### src/rtl/tetris_pkg.sv
// Shared types for the Tetris core: player commands, button indices and
// the auto-repeat state encoding used by the command producer.
package tetris_pkg;

    typedef enum logic [2:0] {
        CMD_NONE      = 3'd0,
        CMD_LEFT      = 3'd1,
        CMD_RIGHT     = 3'd2,
        CMD_ROTATE    = 3'd3,
        CMD_SOFT_DROP = 3'd4
    } command_t;

    localparam int unsigned NUM_BTN       = 4;
    localparam int unsigned BTN_LEFT      = 0;
    localparam int unsigned BTN_RIGHT     = 1;
    localparam int unsigned BTN_ROTATE    = 2;
    localparam int unsigned BTN_SOFT_DROP = 3;

    // Buttons that auto-repeat while held (ROTATE is excluded).
    localparam logic [NUM_BTN-1:0] REPEAT_MASK = 4'b1011;

    typedef enum logic [1:0] {
        RPT_IDLE   = 2'd0,
        RPT_DELAY  = 2'd1,
        RPT_REPEAT = 2'd2
    } rpt_state_e;

    function automatic int unsigned cnt_width(input int unsigned n);
        return (n <= 1) ? 1 : $clog2(n);
    endfunction

endpackage

### src/rtl/button_debounce.sv
// One button: 2-flop synchronizer, stable-count debounce and a
// one-cycle press pulse on the rising edge of the debounced level.
module button_debounce
    import tetris_pkg::*;
#(
    parameter int unsigned DEBOUNCE_CYCLES = 50000
) (
    input  logic clk,
    input  logic reset,
    input  logic raw,
    output logic level,
    output logic press
);

    localparam int unsigned   CW   = cnt_width(DEBOUNCE_CYCLES);
    localparam logic [CW-1:0] TERM = CW'(DEBOUNCE_CYCLES - 1);

    logic          sync1_q;
    logic          sync2_q;
    logic          level_q;
    logic          level_d;
    logic          level_dly_q;
    logic [CW-1:0] cnt_q;
    logic [CW-1:0] cnt_d;

    always_comb begin
        level_d = level_q;
        cnt_d   = '0;
        if (sync2_q != level_q) begin
            if (cnt_q == TERM) begin
                level_d = ~level_q;
            end else begin
                cnt_d = cnt_q + CW'(1);
            end
        end
    end

    always_ff @(posedge clk) begin
        if (reset) begin
            sync1_q     <= 1'b0;
            sync2_q     <= 1'b0;
            level_q     <= 1'b0;
            level_dly_q <= 1'b0;
            cnt_q       <= '0;
        end else begin
            sync1_q     <= raw;
            sync2_q     <= sync1_q;
            level_q     <= level_d;
            level_dly_q <= level_q;
            cnt_q       <= cnt_d;
        end
    end

    assign level = level_q;
    assign press = level_q & ~level_dly_q;

endmodule

### src/rtl/tetris_cmd_gen.sv
// Turns debounced button presses (with DAS auto-repeat) into command_t
// offers on a valid/ready handshake, one pending bit per command.
module tetris_cmd_gen
    import tetris_pkg::*;
#(
    parameter int unsigned DEBOUNCE_CYCLES = 50000,
    parameter int unsigned DAS_DELAY       = 8000000,
    parameter int unsigned REPEAT_PERIOD   = 2000000
) (
    input  logic               clk,
    input  logic               reset,
    input  logic [NUM_BTN-1:0] btn_raw,
    output command_t           cmd,
    output logic               cmd_valid,
    input  logic               cmd_ready,
    output logic [NUM_BTN-1:0] btn_level
);

    localparam int unsigned DAS_W = cnt_width(DAS_DELAY);
    localparam int unsigned REP_W = cnt_width(REPEAT_PERIOD);
    localparam int unsigned RCW   = (DAS_W > REP_W) ? DAS_W : REP_W;

    localparam logic [RCW-1:0] DAS_TERM = RCW'(DAS_DELAY - 1);
    localparam logic [RCW-1:0] REP_TERM = RCW'(REPEAT_PERIOD - 1);

    logic [NUM_BTN-1:0] level;
    logic [NUM_BTN-1:0] press;

    for (genvar g = 0; g < NUM_BTN; g++) begin : g_btn
        button_debounce #(
            .DEBOUNCE_CYCLES(DEBOUNCE_CYCLES)
        ) u_debounce (
            .clk  (clk),
            .reset(reset),
            .raw  (btn_raw[g]),
            .level(level[g]),
            .press(press[g])
        );
    end

    rpt_state_e         rpt_state_q [NUM_BTN];
    rpt_state_e         rpt_state_d [NUM_BTN];
    logic [RCW-1:0]     rpt_cnt_q   [NUM_BTN];
    logic [RCW-1:0]     rpt_cnt_d   [NUM_BTN];
    logic [NUM_BTN-1:0] rpt_evt;

    always_comb begin
        rpt_evt = '0;
        for (int unsigned i = 0; i < NUM_BTN; i++) begin
            rpt_state_d[i] = rpt_state_q[i];
            rpt_cnt_d[i]   = rpt_cnt_q[i];
            if (REPEAT_MASK[i]) begin
                case (rpt_state_q[i])
                    RPT_IDLE: begin
                        if (press[i]) begin
                            rpt_state_d[i] = RPT_DELAY;
                            rpt_cnt_d[i]   = '0;
                        end
                    end
                    RPT_DELAY: begin
                        if (!level[i]) begin
                            rpt_state_d[i] = RPT_IDLE;
                            rpt_cnt_d[i]   = '0;
                        end else if (rpt_cnt_q[i] == DAS_TERM) begin
                            rpt_evt[i]     = 1'b1;
                            rpt_state_d[i] = RPT_REPEAT;
                            rpt_cnt_d[i]   = '0;
                        end else begin
                            rpt_cnt_d[i] = rpt_cnt_q[i] + RCW'(1);
                        end
                    end
                    RPT_REPEAT: begin
                        if (!level[i]) begin
                            rpt_state_d[i] = RPT_IDLE;
                            rpt_cnt_d[i]   = '0;
                        end else if (rpt_cnt_q[i] == REP_TERM) begin
                            rpt_evt[i]   = 1'b1;
                            rpt_cnt_d[i] = '0;
                        end else begin
                            rpt_cnt_d[i] = rpt_cnt_q[i] + RCW'(1);
                        end
                    end
                    default: begin
                        rpt_state_d[i] = RPT_IDLE;
                        rpt_cnt_d[i]   = '0;
                    end
                endcase
            end else begin
                rpt_state_d[i] = RPT_IDLE;
                rpt_cnt_d[i]   = '0;
            end
        end
    end

    logic [NUM_BTN-1:0] pend_q;
    logic [NUM_BTN-1:0] pend_d;
    logic [NUM_BTN-1:0] sel;
    command_t           cmd_q;
    command_t           cmd_d;
    logic               valid_q;
    logic               valid_d;
    logic               free;

    assign free = !valid_q || cmd_ready;

    // The issued bit is cleared before new events are OR-ed in, so an
    // event landing on the issue edge re-arms its bit instead of vanishing.
    always_comb begin
        sel     = '0;
        cmd_d   = cmd_q;
        valid_d = valid_q;
        if (free) begin
            valid_d = 1'b1;
            if (pend_q[BTN_ROTATE]) begin
                sel[BTN_ROTATE] = 1'b1;
                cmd_d           = CMD_ROTATE;
            end else if (pend_q[BTN_LEFT]) begin
                sel[BTN_LEFT] = 1'b1;
                cmd_d         = CMD_LEFT;
            end else if (pend_q[BTN_RIGHT]) begin
                sel[BTN_RIGHT] = 1'b1;
                cmd_d          = CMD_RIGHT;
            end else if (pend_q[BTN_SOFT_DROP]) begin
                sel[BTN_SOFT_DROP] = 1'b1;
                cmd_d              = CMD_SOFT_DROP;
            end else begin
                valid_d = 1'b0;
                cmd_d   = CMD_NONE;
            end
        end
        pend_d = (pend_q & ~sel) | press | rpt_evt;
    end

    always_ff @(posedge clk) begin
        if (reset) begin
            pend_q  <= '0;
            cmd_q   <= CMD_NONE;
            valid_q <= 1'b0;
            for (int unsigned i = 0; i < NUM_BTN; i++) begin
                rpt_state_q[i] <= RPT_IDLE;
                rpt_cnt_q[i]   <= '0;
            end
        end else begin
            pend_q  <= pend_d;
            cmd_q   <= cmd_d;
            valid_q <= valid_d;
            for (int unsigned i = 0; i < NUM_BTN; i++) begin
                rpt_state_q[i] <= rpt_state_d[i];
                rpt_cnt_q[i]   <= rpt_cnt_d[i];
            end
        end
    end

    assign cmd       = cmd_q;
    assign cmd_valid = valid_q;
    assign btn_level = level;

endmodule

### config.mk
export PLATFORM = ihp-sg13g2
export DESIGN_NAME = tetris_cmd_gen
export DESIGN_NICKNAME = d
export VERILOG_FILES = /design/src/rtl/tetris_pkg.sv /design/src/rtl/button_debounce.sv /design/src/rtl/tetris_cmd_gen.sv
export SDC_FILE = /design/constraint.sdc
export NUM_CORES = 1
export LEC_CHECK = 0
export BUFFER_PORTS_ARGS = -buffer_cell sg13g2_buf_2
export CAP_MARGIN = 10
export CELL_PAD_IN_SITES_DETAIL_PLACEMENT = 1
export CELL_PAD_IN_SITES_GLOBAL_PLACEMENT = 1
export CORE_MARGIN = 24
export CORE_UTILIZATION = 45
export CTS_CLUSTER_SIZE = 5
export DETAILED_ROUTE_END_ITERATION = 12
export PLACE_DENSITY_LB_ADDON = 0.1
export SLEW_MARGIN = 40
export SYNTH_ARGS = -nofsm -noshare
export SYNTH_HDL_FRONTEND = slang
export SYNTH_SLANG_ARGS = --single-unit
### constraint.sdc
create_clock -name clk -period 3.9 [get_ports clk]
set_input_delay 0.78 -clock clk [delete_from_list [all_inputs] [get_ports clk]]
set_output_delay 0.78 -clock clk [all_outputs]
set_load 0.01 [all_outputs]
Word-level counts from Yosys, hierarchy flattened
Memory sizes are Yosys's and may differ from the RTL's.
Cells that the tools add are included.
- logic and storage cells: 169
- flip-flop bits (word level): 88
- memory bits (writable): 100
- input port bits: 7
- memories: 2
- memory list (memory ; depth ; bits a word ; rd ports ; clocked after Yosys merged registers in ; write ports ; RTL line ; text):
    rpt_cnt_q ; 4 ; 23 ; 3 ; 0 ; 4 ; tetris_cmd_gen.sv:43 ; logic [RCW-1:0] rpt_cnt_q [NUM_BTN];
    rpt_state_q ; 4 ; 2 ; 3 ; 0 ; 4 ; tetris_cmd_gen.sv:41 ; rpt_state_e rpt_state_q [NUM_BTN];
- bitwise operators: 28
- multiplexer cells: 76
- equality and inequality tests: 20
- reduce and logical (&&, ||, !) cells: 13
- add/sub/neg operators: 7
- operators with widths (cell ; count):
    2-to-1 mux 23 bit ; 19
    one-hot mux 23 bit (3 select lines) ; 3
    adder 23 x 1 -> 23 bit, second input constant ; 3
    equality test 23 x 21 -> 1 bit, second input constant ; 3
    equality test 23 bit, second input constant ; 3
    adder 16 x 1 -> 16 bit, second input constant ; 4
    equality test 16 bit, second input constant ; 4
    2-to-1 mux 2 bit ; 17
    2-to-1 mux 1 bit ; 26
    one-hot mux 2 bit (3 select lines) ; 3
    2-to-1 mux 3 bit ; 4
    inverter 1 bit ; 12
    OR reduction 3 bit ; 4
    bitwise OR 1 bit ; 8
    bitwise OR 4 bit ; 2
    AND reduction 2 bit ; 4
    equality test 2 x 1 -> 1 bit, second input constant ; 3
    equality test 2 bit, second input constant ; 3
    zero test 2 bit ; 3
    one-hot mux 1 bit (2 select lines) ; 3
    AND 1 bit ; 4
    AND 4 bit ; 1
    2-to-1 mux 4 bit ; 1
    != test 1 bit ; 4
    other kinds (3) ; 3

Depth between registers and ports, before layout
Gate-level depths: netlist (run 1).
- depth after elaboration: 9
- gate-level depth with buffers: 9

Modules after synthesis
From an unflattened synthesis (run 1), not the netlist that was laid out.
- cell total of the unflattened synthesis: 922
- area total of the unflattened synthesis: 15511.0 um^2
- by module, submodules not included (module ; sequential area each (um^2) ; area an instance (um^2) ; times used ; cells each):
    tetris_cmd_gen ; 4066.1 ; 8427.6 ; 1 ; 538
    button_debounce ; 979.8 ; 1770.9 ; 4 ; 96

Worst setup path before layout (run 1)
No wires, ideal clock.
- path kind: input port to flip-flop
- start: in reset
- end: mem rpt_cnt_q[0][86] (netlist name)
- stages: 7
- required time: 3783 ps
- arrival time: 1613 ps
- path buffers: 2
- path slack: 2169 ps
- library setup time: 117 ps
- path through: buf_1 nand2b_1 nor3_1 a22oi_1 buf_2 nor4_1 a21o_1
- RTL lines (element ; RTL line ; text):
    start, declared ; tetris_cmd_gen.sv:11 ; input logic reset,
    end, declared ; tetris_cmd_gen.sv:43 ;

==> results of run 1 <==
through the flow:
step / cell area, sq um / std cells / setup slack [ns] / util [%]
after floorplan: 16400 / 1067 / 2.17 / -
after global placement: 16200 / 1049 / 1.85 / 48.6
after detailed placement: 16200 / 1049 / 1.79 / 48.6
after CTS: 17700 / 1101 / 2.17 / 53.2
after global routing: 17700 / 1101 / 2.06 / 53.2
final: 17700 / 1101 / 2.17 / 53.2
worst min-delay path by stage:
| stage | start | end | slack [ns] | cells after the start |
|---|---|---|---|---|
| 2_1_floorplan | g_btn[0].u_debounce.sync1_q | g_btn[0].u_debounce.sync2_q | 0.25 | 1 |
| 3_3_place_gp | g_btn[2].u_debounce.sync1_q | g_btn[2].u_debounce.sync2_q | 0.25 | 1 |
| 3_5_place_dp | g_btn[1].u_debounce.sync1_q | g_btn[1].u_debounce.sync2_q | 0.25 | 1 |
| 4_1_cts | g_btn[0].u_debounce.sync1_q | g_btn[0].u_debounce.sync2_q | 0.26 | 1 |
| 5_1_grt | g_btn[1].u_debounce.sync1_q | g_btn[1].u_debounce.sync2_q | 0.27 | 1 |
| 6_report | g_btn[1].u_debounce.sync1_q | g_btn[1].u_debounce.sync2_q | 0.26 | 1 |
cell usage after synthesis (all sizes together), types with 8 or more instances:
library cell,number,share of area [%]
inv,32,1.1
buf,54,3.1
xnor2,46,4.4
nor2b,35,2.1
nor4,24,2.0
nand3,43,2.6
nand2b,17,1.0
nor3,27,1.8
or2,9,0.54
a22oi,11,0.78
a21oi,34,2.1
nor2,153,7.3
and2,27,1.6
a21o,18,1.5
nand4,37,2.6
nand2,56,2.7
dfrbpq,163,52
and4,8,0.76
xor2,58,5.5
o21ai,28,1.7
logic make-up (layout without fill, tap and decap cells):
family	count (synthesis)	after routing
other	1	163
muxes	6	6
xor gates and xnor gates	104	104
DFF	163	163
buffers and inverters	86	120
and+or+nand+nor	454	454
AOI/OAI and AO/OA	91	91
state kept, by name, summed over array words and instances (netlist names), 3 cells and up:
register,flops
g_btn.u_debounce.cnt_q,64
rpt_state_q,6
rpt_cnt_q,69
cmd,3
g_btn.u_debounce.sync2_q,4
g_btn.u_debounce.level_dly_q,4
g_btn.u_debounce.level,4
pend_q,4
g_btn.u_debounce.sync1_q,4
cell type report:
type | instances | area (sq um) | area share (%)
Multi-Input combinational cell | 655 | 6590 | 37.1
Timing Repair Buffer | 36 | 287 | 1.62
Clock buffer | 49 | 1500 | 8.48
Sequential cell | 163 | 7990 | 45.0
Clock inverter | 3 | 16.3 | 0.0921
Tie cell | 163 | 1180 | 6.67
Inverter | 32 | 174 | 0.982
layer usage:
layer	share of wire (%)	wire, um	up-vias	track usage, %
Metal4	0.80	188	0	0
Metal5	0	0	-	0
Metal3	42	9900	47	9.39
Metal2	57	13300	2659	15.0
Metal1	-	-	3385	-
worst max-delay path, delay by kind of cell:
kind                   cells  cell delay, ns
AO/OA/AOI/OAI              2            0.34
buffers and inverters      3            0.35
AND/OR/NAND/NOR            3            0.53
power breakdown:
group,total [uW],internal (uW),switching (uW)
logic,43.2,9.14,34.0
clock network,1770,1220,548
registers,2270,2270,2.74
total,4080,3500,584
==> impl_metrics.yaml, run 1 <==
critical_path:
  cp.required_ns: 4.15
  r2r-start: "rpt_cnt_q[0][69]"
  reg2reg_setup_slack_ns: 2.21
  arrival_ns: 1.99
  cp-start-kind: "primary input"
  end_kind: "flop"
  crit_path_end: "rpt_cnt_q[0][86]"
  cpPeakStageDelay_ns: 0.23
  critical_path_class: "in2reg"
  r2r_cells: 6
  r2r-end: "rpt_cnt_q[0][88]"
  cpMostUsedCell: "buf_1"
  cp_cell_sequence: "buf_2, buf_1, buf_1, nand2b_1, nor3_1, a22oi_1, nor4_1, a21o_1"
  cp_max_fo: 6
  cpMaxStageDelayCell: "a22oi_1"
  crit_start: "reset"
timing:
  tightest_slew_ns: 0.403
  drv_fanout: 1
  timing.final.max_slew_violations: 0
  clock-skew-final_ns: 0.00618
  rsz0062_at_grt: "no"
  fmax_mhz: 576
  fin_hold_ws_ns: 0.258
  period_share_pct: 44.5
  tns_ns: 0
  final-hold-violation-count: 0
  timing.final.crit_period_ns: 1.73
  relSlewSlack_pct: 83.9
  setup_viol: 0
route:
  firstDrtPassIters: 4
  route.antenna.remaining_nets: 0
  wl_per_cell_um: 21.2
  drt_wl_total_um: 23400
  via_count: 6091
  drt-initial-drc-count: 209
  vias_per_cell: 5.53
  drcViolationCount: 0
power_and_ir_drop:
  vdd_ir_drop_max_mv: 5.67
  power_uw: 4080
  p_per_area_nw_per_um2: 230
  p_leak_uw: 0.957
clock_tree:
  cts_resized: 0
  cts_tree: "built"
  cts.reportedPaths.clkPinSlew_ns: 0.03
  postCtsSetupBuffers: 0
  htreeDepth: 5
  cts.path.max_buffers: 3
  ctsHoldBuffers: 0
  numClockSinks: 163
  clk_latency_ns: 0.37
  cts_root_buffer: "buf_8"
  cts_buffers: 49
global_routing:
  grt_pass1_vias: 6712
  antenna_found_initial: 0
  grt.total_usage_pct: 5.96
  grt_pass1_wl_um: 39400
  grt_max_degree: 17
  overflow: 0
logic_synthesis:
  synth-simple-area-share_pct: 26.6
  ys.flop_type: "dfrbpq_1"
  avgSynthCellArea_sq_um: 16.8
  syn_area_sq_um: 15200
  synth_seq_cells: 163
  synthMuxAreaShare_pct: 0.715
  synthXorXnorAreaFrac_pct: 9.92
  ys_seq_area_share_pct: 52.5
  yosysWarnings: 1
  synth_comb_area_leader: "simple AND/OR/NAND/NOR gates"
  syn_inst: 905
  synth_compound_area_share_pct: 6.02
  yosysUniqueCellTypes: 35
die:
  core-area_sq_um: 33400
  chipWidth_um: 232
  rows: 48
  io_pins: 15
  tapcell.inserted: 0
  die-area_sq_um: 53800
  start_util_pct: 45.6
  die_height_um: 232
status:
  status: "finished with violations"
  violations: "fanout limit"
placement:
  io_buffers: 14
  gp_congestion: 0.467
  dpl.hpwl_um: 17200
layout:
  final_cell_mix: "163 x dfrbpq_1, 163 x tiehi, 151 x nor2_1"
  drive_above_1_share_pct: 6.99
  diodes: 0
  fill_cells: 2216
  area_delta_synth_final_pct: 16.5
  fin_nets: 1107
run:
  maxCapViolations: 0
hold_path:
  hp-class: "reg2reg"
Power figures use the tool's default switching activity.
==> run 2: changes to the inputs <==
==> constraint.sdc (replaced) <==
create_clock -name clk -period 1.82 [get_ports clk]
set_input_delay 0.364 -clock clk [delete_from_list [all_inputs] [get_ports clk]]
set_output_delay 0.364 -clock clk [all_outputs]
set_load 0.01 [all_outputs]
==> impl_metrics.yaml, run 2 (synthesis gave the netlist of run 1 again) <==
die:
  tapcell.inserted: 0
  rows: 48
  start_util_pct: 45.6
  io_pins: 15
  core-area_sq_um: 33400
  die_height_um: 232
  chipWidth_um: 232
  die-area_sq_um: 53800
timing:
  relSlewSlack_pct: 84.6
  timing.final.max_slew_violations: 0
  timing.final.crit_period_ns: 1.60
  clock-skew-final_ns: 0.00646
  setup_viol: 0
  drv_fanout: 1
  fmax_mhz: 627
  tns_ns: 0
  rsz0062_at_grt: "no"
  tightest_slew_ns: 0.387
  final-hold-violation-count: 0
  fin_hold_ws_ns: 0.148
  period_share_pct: 87.7
critical_path:
  r2r_cells: 6
  r2r-start: "rpt_cnt_q[0][69]"
  cp_max_fo: 6
  crit_start: "rpt_cnt_q[0][69]"
  cp.required_ns: 2.07
  crit_path_end: "rpt_cnt_q[0][88]"
  r2r-end: "rpt_cnt_q[0][88]"
  cp-start-kind: "flop"
  end_kind: "flop"
  reg2reg_setup_slack_ns: 0.22
  critical_path_class: "reg2reg"
  arrival_ns: 1.85
layout:
  final_cell_mix: "163 x dfrbpq_1, 163 x tiehi, 151 x nor2_1"
  multi_input_area_sq_um: 6590
  final_area_sq_um: 17800
  diodes: 0
  fill_cells: 2164
  seqCellArea_sq_um: 7990
  area_delta_synth_final_pct: 16.8
  fin_nets: 1112
  drive_above_1_share_pct: 7.05
  top_register: "rpt_cnt_q"
  reg.largest.list: "rpt_cnt_q (69), g_btn.u_debounce.cnt_q (64), rpt_state_q (6)"
  largest_register_ff_count: 69
status:
  status: "finished with violations"
  violations: "fanout limit"
clock_tree:
  cts_root_buffer: "buf_8"
  cts_resized: 0
  cts_tree: "built"
  cts.reportedPaths.clkPinSlew_ns: 0.03
  htreeDepth: 5
  clk_latency_ns: 0.37
  numClockSinks: 163
  cts_buffers: 49
  ctsHoldBuffers: 0
  postCtsSetupBuffers: 0
  cts.path.max_buffers: 3
power_and_ir_drop:
  p_int_uw: 7490
  vdd_ir_drop_max_mv: 5.97
  combinationalPowerShare_pct: 1.1
  switchingPower_uw: 1250
  power_uw: 8740
  p_leak_uw: 0.965
  netSwitchingFraction_pct: 14.3
  seqPwrFrac_pct: 55.7
  p_per_area_nw_per_um2: 492
  clkPwrFrac_pct: 43.2
placement:
  io_buffers: 14
  gp_congestion: 0.468
  dpl.hpwl_um: 17000
  placed_cell_area_sq_um: 16300
global_routing:
  grt_max_degree: 17
  grt_pass1_vias: 6728
  grt_pass1_wl_um: 39000
  overflow: 0
  grt.total_usage_pct: 5.88
  antenna_found_initial: 0
route:
  wl_metal4_um: 127
  wl_per_cell_um: 21.0
  drcViolationCount: 0
  drt-initial-drc-count: 127
  via_count: 6034
  drt_wl_total_um: 23200
  vias_per_cell: 5.46
  metal2_length_um: 13100
  route.antenna.remaining_nets: 0
  firstDrtPassIters: 4
  dr_wl_metal3_um: 9980
run:
  maxCapViolations: 0
hold_path:
  hp-class: "in2reg"
  min_path_cells: 2
## run 2: power by group through the flow
stage / sequential [uW] / combinational, uW / clock (uW)
2_1_floorplan: 4910 / 68.9 / 0
3_3_place_gp: 4910 / 90.8 / 0
3_5_place_dp: 4910 / 90.9 / 0
4_1_cts: 4870 / 91.3 / 3860
5_1_grt: 4870 / 112 / 4020
6_report: 4870 / 93.8 / 3780
## run 2: how the worst min path moves through the flow
stage	startpoint	end	slack, ns
floorplan	g_btn[0].u_debounce.sync1_q	g_btn[0].u_debounce.sync2_q	0.25
detailed placement	g_btn[1].u_debounce.sync1_q	g_btn[1].u_debounce.sync2_q	0.25
global placement	g_btn[1].u_debounce.sync1_q	g_btn[1].u_debounce.sync2_q	0.25
CTS	btn_raw[2]	g_btn[2].u_debounce.sync1_q	0.12
global route	btn_raw[0]	g_btn[0].u_debounce.sync1_q	0.12
finish	btn_raw[2]	g_btn[2].u_debounce.sync1_q	0.15
## run 2: critical path, cell delays in order (launching register included)
cell      delay (ns)
dfrbpq_1        0.22
nand3_1         0.24
nor3_2          0.21
nand4_1         0.24
a22oi_1         0.31
o21ai_1         0.12
a21o_1          0.13
## run 2: metrics by stage
stage                     cells  worst slack [ns]  util, %
after detailed placement   1054             0.233     48.7
after global routing       1106            0.0910     53.3
after floorplan            1067             0.505        -
after CTS                  1106             0.235     53.3
after global placement     1054             0.291     48.7
final                      1106             0.225     53.3
## run 2: cell type report
cell class | count | area share, %
Sequential cell | 163 | 44.9
Multi-Input combinational cell | 655 | 37.1
Clock buffer | 49 | 8.46
Tie cell | 163 | 6.66
Timing Repair Buffer | 41 | 1.83
Inverter | 32 | 0.980
Clock inverter | 3 | 0.0919
## run 2: routing by layer
metal   track usage [%]  part of all wire, %
Metal5                0                0.013
Metal4                0                 0.55
Metal3             9.27                   43
Metal2             14.9                   56
